**config.mk**
```make
export PLATFORM = asap7
export DESIGN_NAME = pci_arbiter
export DESIGN_NICKNAME = d
export VERILOG_FILES = /design/src/rtl/pci_arbiter.sv
export SDC_FILE = /design/constraint.sdc
export NUM_CORES = 1
export LEC_CHECK = 0
export ABC_AREA = 1
export BUFFER_PORTS_ARGS = -buffer_cell BUFx2_ASAP7_75t_R
export CORE_AREA = 1 1 8.6 7.3
export CORNER = TC
export CTS_CLUSTER_DIAMETER = 15
export CTS_CLUSTER_SIZE = 8
export DETAILED_ROUTE_END_ITERATION = 16
export DIE_AREA = 0 0 9.6 8.3
export GPL_TIMING_DRIVEN = 0
export MAX_ROUTING_LAYER = M5
export PLACE_DENSITY = 0.82
export SYNTH_ARGS = -nofsm -noshare
export SYNTH_HDL_FRONTEND = slang
export SYNTH_SLANG_ARGS = --single-unit
```
**constraint.sdc**
```tcl
# times in ps, capacitances in fF
create_clock -name CLK -period 450 [get_ports CLK]
set_input_delay 45 -clock CLK [delete_from_list [all_inputs] [get_ports CLK]]
set_output_delay 45 -clock CLK [all_outputs]
set_load 5 [all_outputs]
```
**src/rtl/pci_arbiter.sv**
```systemverilog
// pci_arbiter
// Central PCI bus arbiter for up to four initiators. Grants are issued
// round-robin starting after the last master that actually owned the bus.
// The bus parks on PARK_ID when nobody requests. A grant that is never
// used (no FRAME) is revoked after TIMEOUT cycles.
//
// Ports
//   CLK         bus clock, all state changes on the rising edge
//   RST         synchronous active-high reset
//   REQ         per-master request lines, active-low
//   Frame       shared PCI FRAME, active-low
//   IRDY        shared PCI IRDY, active-low
//   GNT         per-master grant lines, active-low, at most one low
//   owner       index of the granted master, held during GAP
//   bus_idle    registered (Frame && IRDY) from the previous edge
//   arb_timeout one-cycle pulse when an unused grant is revoked
module pci_arbiter #(
    parameter int N_MASTERS = 4,
    parameter int PARK_ID   = 0,
    parameter int TIMEOUT   = 16
) (
    input  logic                 CLK,
    input  logic                 RST,
    input  logic [N_MASTERS-1:0] REQ,
    input  logic                 Frame,
    input  logic                 IRDY,
    output logic [N_MASTERS-1:0] GNT,
    output logic [1:0]           owner,
    output logic                 bus_idle,
    output logic                 arb_timeout
);

    typedef enum logic [1:0] {
        ST_PARK  = 2'd0,
        ST_GRANT = 2'd1,
        ST_BUSY  = 2'd2,
        ST_GAP   = 2'd3
    } state_e;

    localparam logic [1:0] PARK_IDX = 2'(PARK_ID);
    localparam logic [7:0] CNT_LAST = 8'(TIMEOUT - 1);

    state_e                 state_q, state_d;
    logic [1:0]             cur_q, cur_d;
    logic [1:0]             last_q, last_d;
    logic [7:0]             cnt_q, cnt_d;
    logic [N_MASTERS-1:0]   gnt_q, gnt_d;
    logic [1:0]             owner_q, owner_d;
    logic                   idle_q;
    logic                   tmo_q, tmo_d;

    logic [3:0]             req_ext;
    logic [3:0]             req_others;
    logic [3:0]             gnt_ext;
    logic                   others_req;
    logic                   win_vld;
    logic [1:0]             win_idx;
    logic [1:0]             cand;

    // Widen REQ to four bits; lines beyond N_MASTERS read as not requesting.
    always_comb begin
        req_ext                 = 4'b1111;
        req_ext[N_MASTERS-1:0]  = REQ;
    end

    // Detect a request from any master other than the current one.
    always_comb begin
        req_others          = req_ext;
        req_others[cur_q]   = 1'b1;
        others_req          = (req_others != 4'b1111);
    end

    // Round-robin winner: first low REQ scanning from last+1, wrapping.
    always_comb begin
        win_vld = 1'b0;
        win_idx = 2'd0;
        cand    = 2'd0;
        for (int k = 1; k <= N_MASTERS; k++) begin
            cand = 2'((int'(last_q) + k) % N_MASTERS);
            if (!win_vld && !req_ext[cand]) begin
                win_vld = 1'b1;
                win_idx = cand;
            end else begin
                win_vld = win_vld;
            end
        end
    end

    // Next-state logic; the registered outputs are derived from the next state.
    always_comb begin
        state_d = state_q;
        cur_d   = cur_q;
        last_d  = last_q;
        cnt_d   = cnt_q;
        tmo_d   = 1'b0;
        case (state_q)
            ST_GAP: begin
                cnt_d = 8'd0;
                if (win_vld) begin
                    state_d = ST_GRANT;
                    cur_d   = win_idx;
                end else begin
                    state_d = ST_PARK;
                    cur_d   = PARK_IDX;
                end
            end
            ST_PARK: begin
                cur_d = PARK_IDX;
                if (!Frame) begin
                    state_d = ST_BUSY;
                    last_d  = PARK_IDX;
                end else if (win_vld && (win_idx == PARK_IDX)) begin
                    // Parked master asks for the bus: keep GNT, no gap needed.
                    state_d = ST_GRANT;
                    cnt_d   = 8'd0;
                end else if (win_vld) begin
                    state_d = ST_GAP;
                end else begin
                    state_d = ST_PARK;
                end
            end
            ST_GRANT: begin
                if (!Frame) begin
                    state_d = ST_BUSY;
                    last_d  = cur_q;
                    cnt_d   = 8'd0;
                end else if (req_ext[cur_q]) begin
                    state_d = ST_GAP;
                end else if (cnt_q == CNT_LAST) begin
                    // Unused grant: revoke and demote this master in the rotation.
                    state_d = ST_GAP;
                    tmo_d   = 1'b1;
                    last_d  = cur_q;
                end else begin
                    cnt_d = cnt_q + 8'd1;
                end
            end
            ST_BUSY: begin
                if (others_req) begin
                    // GNT drops while FRAME may still be low; the owner
                    // completes its transaction and the next master waits for idle.
                    state_d = ST_GAP;
                end else if (idle_q) begin
                    if (!req_ext[cur_q]) begin
                        state_d = ST_GRANT;
                        cnt_d   = 8'd0;
                    end else begin
                        state_d = ST_GAP;
                    end
                end else begin
                    state_d = ST_BUSY;
                end
            end
            default: begin
                state_d = ST_GAP;
                cur_d   = PARK_IDX;
            end
        endcase
    end

    // Grant vector and owner follow the next state so they are registered.
    always_comb begin
        gnt_ext = 4'b1111;
        if (state_d != ST_GAP) begin
            gnt_ext[cur_d] = 1'b0;
            owner_d        = cur_d;
        end else begin
            owner_d        = owner_q;
        end
        gnt_d = gnt_ext[N_MASTERS-1:0];
    end

    // State and output registers with synchronous reset.
    always_ff @(posedge CLK) begin
        if (RST) begin
            state_q <= ST_GAP;
            cur_q   <= PARK_IDX;
            last_q  <= PARK_IDX;
            cnt_q   <= 8'd0;
            gnt_q   <= {N_MASTERS{1'b1}};
            owner_q <= PARK_IDX;
            idle_q  <= 1'b1;
            tmo_q   <= 1'b0;
        end else begin
            state_q <= state_d;
            cur_q   <= cur_d;
            last_q  <= last_d;
            cnt_q   <= cnt_d;
            gnt_q   <= gnt_d;
            owner_q <= owner_d;
            idle_q  <= Frame & IRDY;
            tmo_q   <= tmo_d;
        end
    end

    assign GNT         = gnt_q;
    assign owner       = owner_q;
    assign bus_idle    = idle_q;
    assign arb_timeout = tmo_q;

endmodule

```
## Word level (Yosys, flattened, before mapping)

Cells that the tools add are included.

| word-level totals | value |
|---|---|
| flip-flop bits (word level) | 22 |
| word-level logic and storage cells | 110 |
| output and inout port bits | 8 |
| input port bits | 8 |

| operators by class | value |
|---|---|
| add/sub/neg operators | 5 |
| bitwise logic cells | 6 |
| equal/unequal tests | 15 |
| reductions and logical operators | 18 |
| order comparisons | 8 |
| multiplexer cells | 50 |

Operator list:

| cell | count |
|---|---|
| 8-bit 2-to-1 mux | 8 |
| 2-bit 2-to-1 mux | 18 |
| 8-bit one-hot mux with 4 select lines | 1 |
| 2-bit by 3-bit less-than comparator with 1-bit output, second input constant | 6 |
| 2-bit inequality test, second input constant | 7 |
| 1-bit 2-to-1 mux | 13 |
| 1-bit binary-select mux with 2-bit select | 5 |
| 3-bit inequality test, second input constant | 3 |
| 8-bit by 1-bit adder with 8-bit output, second input constant | 1 |
| 8-bit by 4-bit equality test with 1-bit output, second input constant | 1 |
| 2-bit one-hot mux with 2 select lines | 2 |
| 2-bit one-hot mux with 4 select lines | 1 |
| 7-bit AND reduction | 1 |
| 1-bit logical AND | 6 |
| 1-bit logical NOT | 5 |
| 2-bit by 1-bit adder with 2-bit output, second input constant | 2 |
| 2-bit adder, second input constant | 2 |
| 1-bit demux with 2-bit select | 2 |
| 2-bit equality test, second input constant | 2 |
| 2-bit by 1-bit greater-or-equal comparator with 1-bit output, second input constant | 2 |
| 2-bit logical NOT | 2 |
| 4-bit inequality test, second input constant | 1 |
| 4-bit inverter | 1 |
| 4-bit bitwise OR | 1 |
| other kinds (7) | 9 |

## Longest topological paths before layout

Gate-level depths: netlist of the first run.

| depth | value |
|---|---|
| depth in word-level cells | 20 |
| mapped depth | 12 |
| mapped depth without buffers | 12 |

## Worst setup path after synthesis of the first run

No wires, ideal clock.

| timing | value |
|---|---|
| path type | register -> register |
| start | register last_q[0] |
| end | register cnt_q[0] |
| arrival time | 317.6 ps |
| setup slack | 110.9 ps |
| cell stages (with the launch flop) | 13 |
| required time | 428.5 ps |
| buffers on the path | 1 |
| library setup time | 21.5 ps |
| path through | DFFHQNx1 > BUFx6f > XOR2x2 > OAI21x1 > NAND2x2 > NAND2x2 > NOR3x1 > INVx2 > NAND2x2 > NOR2x1 > AOI21x1 > OAI21x1 > AOI21x1 |

| on the way | value |
|---|---|
| longest elaborated chain between the ends | 16 |
| elaborated cells between the ends (all ways) | 32 |
| classes of those cells | 4 x add/sub; 1 x eq/ne; 16 x mux; 11 x reduce/logical |

RTL lines:

| what | line | source |
|---|---|---|
| start: declaration | 45 | `logic [1:0] last_q, last_d;` |
| start signal: assignment | 187 | `last_q <= last_d;` |
| 2-bit adder | 79 | `cand = 2'((int'(last_q) + k) % N_MASTERS);` |
| 1-bit binary-select mux with 2-bit select | 80 | `if (!win_vld && !req_ext[cand]) begin` |
| 1-bit 2-to-1 mux (not written as such) | 80 |  |
| 1-bit logical NOT | 80 |  |
| 1-bit logical AND | 80 |  |
| 1-bit 2-to-1 mux | 80 |  |
| 1-bit logical NOT | 80 |  |
| 1-bit logical AND | 80 |  |
| 1-bit 2-to-1 mux | 80 |  |
| 1-bit logical NOT | 80 |  |
| 1-bit logical AND | 80 |  |
| 2-bit 2-to-1 mux | 80 |  |
| 2-bit logical NOT | 112 | `end else if (win_vld && (win_idx == PARK_IDX)) begin` |
| 1-bit logical AND (*) | 112 |  |
| 2-bit inequality test (no line) (*) | - |  |
| 7-bit AND reduction (no line) (*) | - |  |
| end signal: assignment | 188 | `cnt_q <= cnt_d;` |
| end: declaration | 46 | `logic [7:0] cnt_q, cnt_d;` |

Every way passes the cells marked *; elsewhere a longest branch is shown, timed or not. The select of a mux whose other input is x is not followed.
A chain may end at the register's enable or synchronous reset.

## Final worst setup path of the first run

| timing | value |
|---|---|
| start | register cnt_q[0] |
| end | register cnt_q[7] |

| on the way | value |
|---|---|
| longest elaborated chain between the ends | 5 |
| elaborated cells between the ends (all ways) | 8 |
| classes of those cells | 1 x add/sub; 2 x eq/ne; 4 x mux; 1 x reduce/logical |

RTL lines:

| what | line | source |
|---|---|---|
| 8-bit by 1-bit adder with 8-bit output | 135 | `cnt_d = cnt_q + 8'd1;` |
| 8-bit 2-to-1 mux | 129 | `end else if (cnt_q == CNT_LAST) begin` |
| 8-bit 2-to-1 mux | 127 | `end else if (req_ext[cur_q]) begin` |
| 8-bit 2-to-1 mux | 123 | `if (!Frame) begin` |
| 8-bit one-hot mux with 4 select lines | 96 | `case (state_q)` |

Several ways; a longest one is shown, not always the timed one. The select of a mux whose other input is x is not followed.

==> results of run 1 <==
[stage by stage]
stage / hold WS (ps) / util (%)
2_1_floorplan: 45.8 / -
3_3_place_gp: 68.1 / 62.6
3_5_place_dp: 68.8 / 62.6
4_1_cts: 5.96 / 63.2
5_1_grt: 5.42 / 63.2
6_report: 6.74 / 63.2
[worst reg2reg max path, stage by stage (launching register included)]
cell	delay, ps
DFFHQNx1	67
INVx1	23
NAND2x1	23
NOR2x1	18
NAND2x1	23
NOR2x1	28
NAND2x1	17
INVx1	14
NOR2x1	20
NAND3x2	27
AOI21x1	57
NAND2x1	22
AOI21x1	15
[routing by layer]
layer	GRT usage [%]	routed length (um)	vias up
M1	-	-	809
M2	16.9	171	968
M3	13.9	204	68
M4	1.69	26	10
M5	0.988	5	0
M6	-	0	0
M7	-	0	-
[power by group through the flow]
stage	Clock [mW]	Sequential [mW]	Combinational, mW
6_report	0.0264	0.0794	0.124
3_3_place_gp	0	0.0821	0.123
2_1_floorplan	0	0.0812	0.108
5_1_grt	0.0282	0.0798	0.130
4_1_cts	0.0268	0.0794	0.124
3_5_place_dp	0	0.0822	0.124
[synth_stat cells (all sizes together)]
master | instances | area [sq um]
AND2 | 11 | 1.08
NOR2 | 30 | 2.80
XOR2 | 1 | 0.160
AOI21 | 18 | 2.10
DFFHQN | 22 | 6.42
BUF | 5 | 0.496
INV | 49 | 2.19
OA21 | 2 | 0.204
OR3 | 8 | 0.700
NAND3 | 6 | 1.09
XNOR2 | 1 | 0.160
OAI21 | 22 | 2.57
AO31 | 1 | 0.233
OR4 | 3 | 0.306
NAND2 | 40 | 3.85
AO21 | 12 | 1.05
NOR3 | 2 | 0.321
AOI211 | 2 | 0.350
AND3 | 10 | 0.875
[final timing paths]
kind | from | cells past startpoint | to | slack, ps
worst min register to register | owner[1] | 2 | owner[1] | 70
worst min-delay path | RST | 3 | bus_idle | 7
worst max register to register | cnt_q[0] | 12 | cnt_q[7] | 81
worst max-delay path | cnt_q[0] | 12 | cnt_q[7] | 81
[state kept, by name, indices dropped and copies added, names as in the netlist]
name	flops
cnt_q	8
GNT	4
cur_q	2
last_q	2
owner	2
state_q	2
arb_timeout	1
bus_idle	1
[cell families after synthesis]
logic type	Yosys count
xor+xnor	2
flops	22
buf+inv	54
compound gates	57
simple gates	110
[cell usage in the layout, fill, tap and decap left out, drive strengths merged]
cell type,synthesis,layout
INV,49,50
NAND2,40,40
NOR2,30,30
BUF,5,23
DFFHQN,22,22
OAI21,22,22
AOI21,18,18
AO21,12,12
AND2,11,11
AND3,10,10
OR3,8,8
NAND3,6,6
OR4,3,3
NOR3,2,2
OA21,2,2
AOI211,2,2
XOR2,1,1
XNOR2,1,1
AO31,1,1
[final cells by class]
type	count	area [sq um]
plain buffers	5	0.496
flip-flops and latches	22	6.42
inverters	49	2.19
multi-input cells	169	17.8
well taps	46	1.34
fillers	266	17.3
clock inverters	1	0.0729
repair buffers	15	1.09
clock buffers	3	0.219
==> metrics.md, run 1 <==
| Metric | Value |
|---|---|
| Crit path DAT | `402 ps` |
| Syn nets | `253` |
| Slowest CP cell | `DFFHQNx1` |
| CP max FO | `9` |
| Crit-path max cell delay | `67 ps` |
| Power Density | `7730 nW/um^2` |
| WS Path Type | `reg -> reg` |
| Combinational family with the most area after synthesis | `simple AND/OR/NAND/NOR gates` |
| Clock share of power | `11.5%` |
| Synthesis-stage register bit count | `22` |
| Post-synthesis share of cell area spent on xor and xnor gates | `1.19%` |
| Fmax | `2.71 GHz` |
| Crit-path most repeated cell | `NAND2x1` |
| Clock Skew | `5.39 ps` |
| Post-CTS Setup Bufs | `0` |
| Register area share after synthesis | `23.8%` |
| Synth warnings | `1` |
| Adder-cell share of the synthesized area | `0%` |
| Hold Vio Cnt, Final | `0` |
| Pre-CTS setup slack | `86.3 ps` |
| Setup Total Neg Slack | `0 ps` |
| Sequential share of power | `34.6%` |
| Setup WS post-layout | `81.5 ps` |
| First-pass GRT wire length | `726 um` |
| Cell area after layout | `29.7 sq um` |
| Max clock buf depth | `2` |
| Tcrit/Tclk final | `81.9%` |
| Final wirelength | `408 um` |
| Post-DP Area | `29.4 sq um` |
| Final setup fails | `0` |
| CTS tree | `done` |
| Max-slew violations | `0` |
| GRT Total Usage | `9.03%` |
| GPL Wtd Cong | `0.533` |
| Ports | `16` |
| Clock Latency Late Sink | `49 ps` |
| Crit-path leading delay family | `simple AND/OR/NAND/NOR gates` |
| Final min period | `369 ps` |
| P&R area growth vs syn | `10.1%` |
| Relative slew margins | `71.0%` |
| Crit start category | `register` |
| Min-Delay Path Class | `in -> reg` |
| CTS root buf | `BUFx2` |
| Crit-path cells | `INVx1, NAND2x1, NOR2x1, NAND2x1, NOR2x1, NAND2x1, INVx1, NOR2x1, NAND3x2, AOI21x1, NAND2x1, AOI21x1` |
| Tightest Pin Transition | `92.8 ps` |
| Die X | `9.60 um` |
| Layout cell share with drive strength beyond 1 | `20.1%` |
| Post-synthesis simple-gate area fraction | `40.9%` |
| Pin count of the biggest net entering global routing | `14` |
| Max cap viols | `0` |
| Clock transition at the registers of the reported paths | `41 ps` |
| Mapped Area | `26.9 sq um` |
| Post-CTS Resized | `0` |
| DP HPWL | `350 um` |
| Die Y | `8.30 um` |
| Die Area | `79.7 sq um` |
| Post-Layout Cell Count | `310` |
| Average routed wire per standard cell | `1.32 um` |
| RSZ-0062 raised after global routing | `no` |
| Internal | `0.122 mW` |
| GR Overflow Total | `0` |
| DR vias/cell | `5.98` |
| Worst Path Required | `484 ps` |
| Crit. End Element | `register` |
| Post-synth cell types | `27` |
| Cell count after placement | `306` |
| DR pass1 iterations | `2` |
| Drt drc | `0` |
| CTS buffer count | `3` |
| # diodes | `0` |
| Fin nets | `273` |
| Crit path buf inv count | `2` |
| Vias in the first global route | `1742` |
| Initial Utilization | `57.4%` |
| VDD IR max | `0.00329 V` |
| Initial DRC count | `29` |
| Remaining antenna violation count | `0` |
| Combinational share of power | `53.9%` |
| Post-synthesis compound-gate area fraction | `24.1%` |
| DR vias | `1855` |
| Cell Rows | `23` |
| CTS sink count | `22` |
| # port buffers | `15` |
| Core area | `46.9 sq um` |
| Post-CTS Hold Fix Bufs | `0` |
| Syn_area_per_cell | `0.110 sq um` |
| Psw | `0.107 mW` |
| Sw frac | `46.8%` |
| Total power | `0.229 mW` |
| Leakage | `24.2 nW` |
| H-tree depth | `1` |
| Post-Syn Instances | `245` |
| Status | `finished clean` |
No activity file was read; power rests on OpenSTA's default activity.
==> run 2: changes to the inputs <==
==> config.mk (replaced) <==
export PLATFORM = asap7
export DESIGN_NAME = pci_arbiter
export DESIGN_NICKNAME = d
export VERILOG_FILES = /design/src/rtl/pci_arbiter.sv
export SDC_FILE = /design/constraint.sdc
export NUM_CORES = 1
export LEC_CHECK = 0
export ABC_AREA = 0
export BUFFER_PORTS_ARGS = -buffer_cell BUFx2_ASAP7_75t_R
export CORE_AREA = 1 1 8.2 7
export CORNER = TC
export CTS_CLUSTER_DIAMETER = 15
export CTS_CLUSTER_SIZE = 8
export DETAILED_ROUTE_END_ITERATION = 16
export DIE_AREA = 0 0 9.2 8
export GPL_TIMING_DRIVEN = 0
export MAX_ROUTING_LAYER = M5
export PLACE_DENSITY = 0.77
export SYNTH_ARGS = -nofsm -noshare
export SYNTH_HDL_FRONTEND = slang
export SYNTH_SLANG_ARGS = --single-unit
==> constraint.sdc (replaced) <==
# times in ps, capacitances in fF
create_clock -name CLK -period 310 [get_ports CLK]
set_input_delay 31 -clock CLK [delete_from_list [all_inputs] [get_ports CLK]]
set_output_delay 31 -clock CLK [all_outputs]
set_load 5 [all_outputs]
==> metrics.md, run 2 <==
| Metric | Value |
|---|---|
| R2r setup slk | `-12 ps (-93 ps)` |
| P&R area growth vs syn | `17.3%` |
| Crit start category | `register` |
| Cell Rows | `21 (-8.7%)` |
| DR pass1 iterations | `2 (unchanged)` |
| Final min period | `322 ps (-47.0 ps)` |
| Largest register by flop count | `cnt_q` |
| Synth top area share | `30.6% (+6.8 points)` |
| Die X | `9.20 um (-4.2%)` |
| RR Endpoint | `cnt_q[7]` |
| Mapped Area | `21.0 sq um (-22%)` |
| CP max FO | `6 (-3)` |
| Drt drc | `0 (unchanged)` |
| Crit. Startpoint | `cur_q[1]` |
| First-pass GRT wire length | `640 um (-12%)` |
| Max cap viols | `0 (unchanged)` |
| DR vias/cell | `6.41 (+7.1%)` |
| # port buffers | `12 (-3)` |
| # diodes | `0 (unchanged)` |
| Largest area contributor in the netlist | `DFFHQNx1` |
| Ports | `16 (unchanged)` |
| DP HPWL | `282 um (-19%)` |
| Max clock buf depth | `2 (unchanged)` |
| Cell count after placement | `235 (-23%)` |
| Fin nets | `219 (-20%)` |
| Status | `finished, violations left` |
| Tightest Pin Transition | `71.3 ps (-21.6 ps)` |
| Commonest cells post-synth | `INVx1 (30), DFFHQNx1 (22), AO21x1 (16)` |
| CTS buffer count | `3 (unchanged)` |
| CTS sink count | `22 (unchanged)` |
| Die Y | `8 um (-3.6%)` |
| Most common cell after layout, fill and taps aside | `INVx1` |
| Average routed wire per standard cell | `1.53 um (+16%)` |
| VDD IR max | `0.00286 V (-13%)` |
| Synth warnings | `1 (unchanged)` |
| Leakage | `22.4 nW (-7.5%)` |
| Initial Utilization | `51.8% (-5.6 points)` |
| Remaining antenna violation count | `0 (unchanged)` |
| Ys flop type | `DFFHQNx1` |
| Pre-CTS setup slack | `-26.1 ps (-112 ps)` |
| Clock transition at the registers of the reported paths | `40 ps (about the same)` |
| RSZ-0062 raised after global routing | `yes` |
| Post-synth cell types | `33 (+22%)` |
| Relative slew margins | `77.7% (+6.7 points)` |
| Post-Layout Cell Count | `252 (-19%)` |
| GR Overflow Total | `0 (unchanged)` |
| Pin count of the biggest net entering global routing | `14 (unchanged)` |
| Syn_area_per_cell | `0.116 sq um (+5.3%)` |
| Failing checks | `negative setup slack` |
| GPL Wtd Cong | `0.546 (+2.4%)` |
| Sequential share of power | `41.4% (+6.8 points)` |
| H-tree depth | `1 (unchanged)` |
| Fmax | `3.11 GHz (+15%)` |
| Final setup fails | `8 (+8)` |
| Hold_ws | `6.39 ps (-0.344 ps)` |
| Post-Syn Instances | `181 (-26%)` |
| CTS tree | `done` |
| Min-delay src | `Frame` |
| CTS root buf | `BUFx2` |
| WS Path Type | `reg -> reg` |
| M2 Wirelength | `151 um (-12%)` |
| Worst Path Required | `345 ps (-138 ps)` |
| Final wirelength | `385 um (-5.6%)` |
| Worst r2r src | `cur_q[1]` |
| Most frequent cells in the layout | `INVx1 (28), DFFHQNx1 (21), BUFx2 (20), AO21x1 (15), NOR2x1 (14)` |
| Min-Delay Path Class | `in -> reg` |
| Hold EP | `bus_idle` |
| Layout cell share with drive strength beyond 1 | `37.1% (+17 points)` |
| Syn nets | `189 (-25%)` |
| Setup WS post-layout | `-11.5 ps (-93.0 ps)` |
| Clock Skew | `4.10 ps (-1.29 ps)` |
| Asr flop ratio synth | `0% (unchanged)` |
| Fill count | `217 (-18%)` |
| Initial DRC count | `38 (+31%)` |
| Vias in the first global route | `1518 (-13%)` |
| Psw | `0.0841 mW (-22%)` |
| Core area | `40.4 sq um (-14%)` |
| Die Area | `73.6 sq um (-7.6%)` |
| Hold Vio Cnt, Final | `0 (unchanged)` |
| Routed wl M3 | `186 um (-8.8%)` |
| Most frequent cell after synthesis | `INVx1` |
| Max reg flops | `8 (unchanged)` |
| R2r worst-path depth | `10 (-2)` |
| GRT Total Usage | `8.43% (-0.61 points)` |
| Register area share after synthesis | `30.6% (+6.8 points)` |
| Hold path depth | `2 (-1)` |
| Max-slew violations | `0 (unchanged)` |
| DR vias | `1615 (-13%)` |
| Synthesis-stage register bit count | `22 (unchanged)` |
| Combinational share of power | `42.3% (-12 points)` |
| Sequential standard cell area | `6.43 sq um (+0.23%)` |
| Internal | `0.152 mW (+24%)` |
| DR WL M4 | `37 um (+42%)` |
| Multi-input gate area | `11.9 sq um (-33%)` |
| Clock Latency Late Sink | `49 ps (about the same)` |
| Tcrit/Tclk final | `104% (+22 points)` |
| Crit. End Element | `register` |
| Area contributors post-synth | `DFFHQNx1 (31%), AO21x1 (6.7%), INVx1 (6.3%)` |
| Clock share of power | `16.3% (+4.8 points)` |
| Crit path DAT | `357 ps (-45 ps)` |
| Power Density | `9590 nW/um^2 (+24%)` |
| Sw frac | `35.7% (-11 points)` |
run 2: kinds of logic after synthesis:
logic type	Yosys count	share of synthesized area, %
AND/OR/NAND/NOR	63	28.2
buffers and inverters	43	13.1
flip-flops	22	30.6
AO/OA/AOI/OAI	53	28.1
run 2: worst max path at each step:
stage	to	slack, ps	depth (start not counted)
global route	cnt_q[7]	-18	10
CTS	cnt_q[7]	-7	10
detailed placement	cnt_q[0]	-26	8
global placement	cnt_q[0]	-25	8
floorplan	cnt_q[0]	-14	8
finish	cnt_q[7]	-12	10
run 2: stage by stage:
stage | total power, mW | cell area (sq um) | TNS [ps] | utilization (%)
3_5_place_dp | 0.191 | 23.1 | -257 | 57.1
3_3_place_gp | 0.190 | 23.1 | -237 | 57.1
6_report | 0.236 | 24.6 | -62.8 | 60.8
2_1_floorplan | 0.178 | 21.0 | -65.9 | -
5_1_grt | 0.243 | 24.6 | -106 | 60.8
4_1_cts | 0.236 | 24.5 | -27.4 | 60.6
run 2: area by class of cell:
cell class,count,share of cell area (%)
inverters,32,5.99
clock buffers,3,0.890
multi-input cells,116,48.3
well taps,42,4.98
plain buffers,10,4.69
flip-flops and latches,22,26.2
repair buffers,26,8.72
clock inverters,1,0.297
run 2: power by group through the flow:
| stage | clock network (mW) | registers, mW | logic [mW] |
|---|---|---|---|
| after global routing | 0.0409 | 0.0980 | 0.104 |
| after CTS | 0.0391 | 0.0977 | 0.0991 |
| after detailed placement | 0 | 0.102 | 0.0892 |
| after floorplan | 0 | 0.102 | 0.0768 |
| after global placement | 0 | 0.102 | 0.0881 |
| final | 0.0384 | 0.0976 | 0.0997 |
run 2: timing repair:
action,in CTS,in global routing
pin swaps,4,2
setup buffers,11,0
hold buffers,1,1
cloned,1,0
hold endpoints to repair,1,1
gates resized for setup,3,1
setup endpoints to repair,14,9
run 2: metal layers:
layer	part of all wire, %	track usage [%]	up-vias
M7	0	-	-
M5	2.3	1.20	0
M4	9.6	2.06	11
M6	0	-	0
M1	-	-	675
M2	39	14.9	842
M3	48	13.2	87
run 2: worst max-delay path: stages, from the launching register on:
cell,delay (ps)
DFFHQNx1,59
BUFx3,26
NAND2x1,9
OA211x2,35
AO21x2,29
OA211x2,38
OA211x2,38
BUFx6f,22
BUFx12f,17
OA21x2,17
OAI22x1,14
==> run 3: changes to the inputs <==
==> config.mk (replaced) <==
export PLATFORM = asap7
export DESIGN_NAME = pci_arbiter
export DESIGN_NICKNAME = d
export VERILOG_FILES = /design/src/rtl/pci_arbiter.sv
export SDC_FILE = /design/constraint.sdc
export NUM_CORES = 1
export LEC_CHECK = 0
export ABC_AREA = 1
export BUFFER_PORTS_ARGS = -buffer_cell BUFx2_ASAP7_75t_R
export CORE_AREA = 1 1 9 7.7
export CORNER = TC
export CTS_CLUSTER_DIAMETER = 15
export CTS_CLUSTER_SIZE = 8
export DETAILED_ROUTE_END_ITERATION = 16
export DIE_AREA = 0 0 10 8.7
export GPL_TIMING_DRIVEN = 0
export MAX_ROUTING_LAYER = M5
export PLACE_DENSITY = 0.78
export SYNTH_ARGS = -nofsm -noshare
export SYNTH_HDL_FRONTEND = slang
export SYNTH_SLANG_ARGS = --single-unit
==> metrics.md, run 3 (synthesis gave the netlist of run 1 again) <==
| Metric | Value |
|---|---|
| GPL Wtd Cong | `0.548 (+0.35%)` |
| Worst Path Required | `343 ps (-3 ps)` |
| Max reg flops | `8 (unchanged)` |
| Hold Vio Cnt, Final | `0 (unchanged)` |
| Failing checks | `negative setup slack` |
| Post-DP Area | `29.5 sq um (+28%)` |
| DP HPWL | `346 um (+23%)` |
| Initial Utilization | `52.4% (+0.54 points)` |
| DR pass1 iterations | `3 (+1)` |
| Cell area after layout | `32.4 sq um (+32%)` |
| Tightest Pin Transition | `86.0 ps (+14.7 ps)` |
| Most frequent cells in the layout | `INVx1 (46), NAND2x1 (29), NOR2x1 (24)` |
| GRT Total Usage | `8.52% (+0.099 points)` |
| CTS tree | `done` |
| Crit-path cells | `INVx1, NAND2x1, NOR2x1, NAND2x1, NOR2x1, NAND2x1, INVx1, NOR2x1, NAND3x2, AOI21x1, BUFx6f, NAND2x1, AOI21x1` |
| Routed wl M3 | `235 um (+26%)` |
| Min-Delay Path Class | `in -> reg` |
| Final setup fails | `16 (+8)` |
| Final min period | `348 ps (+26.6 ps)` |
| Fin nets | `296 (+35%)` |
| Crit-path max cell delay | `62 ps (+3 ps)` |
| Clock Latency Late Sink | `48 ps (about the same)` |
| Fill count | `263 (+21%)` |
| Post-Layout Cell Count | `335 (+33%)` |
| Final wirelength | `450 um (+17%)` |
| Cell Rows | `24 (+14%)` |
| Tcrit/Tclk final | `112% (+8.6 points)` |
| CTS root buf | `BUFx2` |
| Worst r2r src | `cnt_q[1]` |
| Initial DRC count | `22 (-42%)` |
| Clock transition at the registers of the reported paths | `39 ps (about the same)` |
| VDD IR max | `0.00296 V (+3.6%)` |
| Max clock buf depth | `2 (unchanged)` |
| DR vias | `1994 (+23%)` |
| # diodes | `0 (unchanged)` |
| Die Y | `8.70 um (+8.7%)` |
| Pin count of the biggest net entering global routing | `13 (-1)` |
| Min-delay src | `IRDY` |
| CP max FO | `9 (+3)` |
| Most common cell after layout, fill and taps aside | `INVx1` |
| Power Density | `11400 nW/um^2 (+19%)` |
| GR Overflow Total | `0 (unchanged)` |
| Layout cell share with drive strength beyond 1 | `29.6% (-7.5 points)` |
| Crit path buf inv count | `3 (unchanged)` |
| Vias in the first global route | `1936 (+28%)` |
| Crit. Startpoint | `cnt_q[1]` |
| WS Path Type | `reg -> reg` |
| DR vias/cell | `5.95 (-7.1%)` |
| Leakage | `28.4 nW (+27%)` |
| Fmax | `2.87 GHz (-7.6%)` |
| Die X | `10 um (+8.7%)` |
| Die Area | `87.0 sq um (+18%)` |
| Max Used Layer | `M5` |
| Largest register by flop count | `cnt_q` |
| Crit-path leading delay family | `simple AND/OR/NAND/NOR gates` |
| Ports | `16 (unchanged)` |
| Drt drc | `0 (unchanged)` |
| Max-slew violations | `0 (unchanged)` |
| H-tree depth | `1 (unchanged)` |
| Crit. End Element | `register` |
| Slowest CP cell | `DFFHQNx1` |
| First-pass GRT wire length | `773 um (+21%)` |
| Setup WS post-layout | `-38.1 ps (-26.6 ps)` |
| Average routed wire per standard cell | `1.34 um (-12%)` |
| # port buffers | `15 (+3)` |
| Relative slew margins | `73.1% (-4.6 points)` |
| Max cap viols | `0 (unchanged)` |
| Cell count after placement | `308 (+31%)` |
| Remaining antenna violation count | `0 (unchanged)` |
| Core area | `51.4 sq um (+27%)` |
| Status | `finished, violations left` |
| DR WL M4 | `27 um (-27%)` |
| M2 Wirelength | `184 um (+22%)` |
| RSZ-0062 raised after global routing | `yes` |
| P&R area growth vs syn | `20.1%` |
| Crit-path most repeated cell | `NAND2x1` |
| Crit start category | `register` |
| CTS sink count | `22 (unchanged)` |
| Crit path DAT | `381 ps (+24 ps)` |
| CTS buffer count | `3 (unchanged)` |
| Clock Skew | `5.03 ps (+0.928 ps)` |
| Setup Total Neg Slack | `-491 ps (-428 ps)` |
run 3: path summary, 6_finish.rpt:
| check | endpoint | slack (ps) | cells past startpoint |
|---|---|---|---|
| worst min register to register | owner[1] | 68 | 2 |
| worst max register to register | cnt_q[0] | -38 | 13 |
| worst min-delay path | bus_idle | 14 | 4 |
| worst max-delay path | cnt_q[0] | -38 | 13 |
run 3: area by class of cell:
cell class | instances | area [sq um] | share of cell area [%]
multi-input cells | 169 | 18.3 | 56.6
flip-flops and latches | 22 | 6.42 | 19.8
repair buffers | 38 | 3.19 | 9.87
inverters | 49 | 2.19 | 6.76
well taps | 48 | 1.40 | 4.33
plain buffers | 5 | 0.496 | 1.53
clock buffers | 4 | 0.335 | 1.04
run 3: metal layers:
| metal | vias to the layer above | global-route usage (%) |
|---|---|---|
| M1 | 856 | - |
| M2 | 1057 | 15.1 |
| M3 | 74 | 14.1 |
| M4 | 7 | 1.74 |
| M5 | 0 | 0.488 |
| M6 | 0 | - |
| M7 | - | - |
run 3: what timing repair did:
action	4_1_cts	5_1_grt
setup endpoints to repair	15	18
gates resized for setup	6	3
endpoints found under the hold margin	1	0
cloned	1	0
hold buffers	2	0
pin swaps	24	11
setup buffers	15	5
run 3: worst register-to-register path: cells and delay by family (launching register included):
kind / cells / stage delay, ps
compound gates: 2 / 37
buf+inv: 3 / 62
flops: 1 / 62
simple gates: 8 / 171
run 3: through the flow:
step	utilization (%)	setup slack (ps)	total power, mW	hold slack, ps
6_report	62.9	-38.1	0.368	13.8
5_1_grt	62.9	-50.9	0.382	8.66
4_1_cts	61.7	-37.3	0.358	9.72
3_5_place_dp	57.3	-53.1	0.301	54.0
3_3_place_gp	57.3	-49.0	0.299	53.9
2_1_floorplan	-	-28.4	0.275	31.8
run 3: power by group:
group	internal, mW	leakage [nW]	switching [mW]
logic	0.0823	23.2	0.131
registers	0.106	4.85	0.00775
clock network	0.0159	0.341	0.0256
total	0.204	28.4	0.164
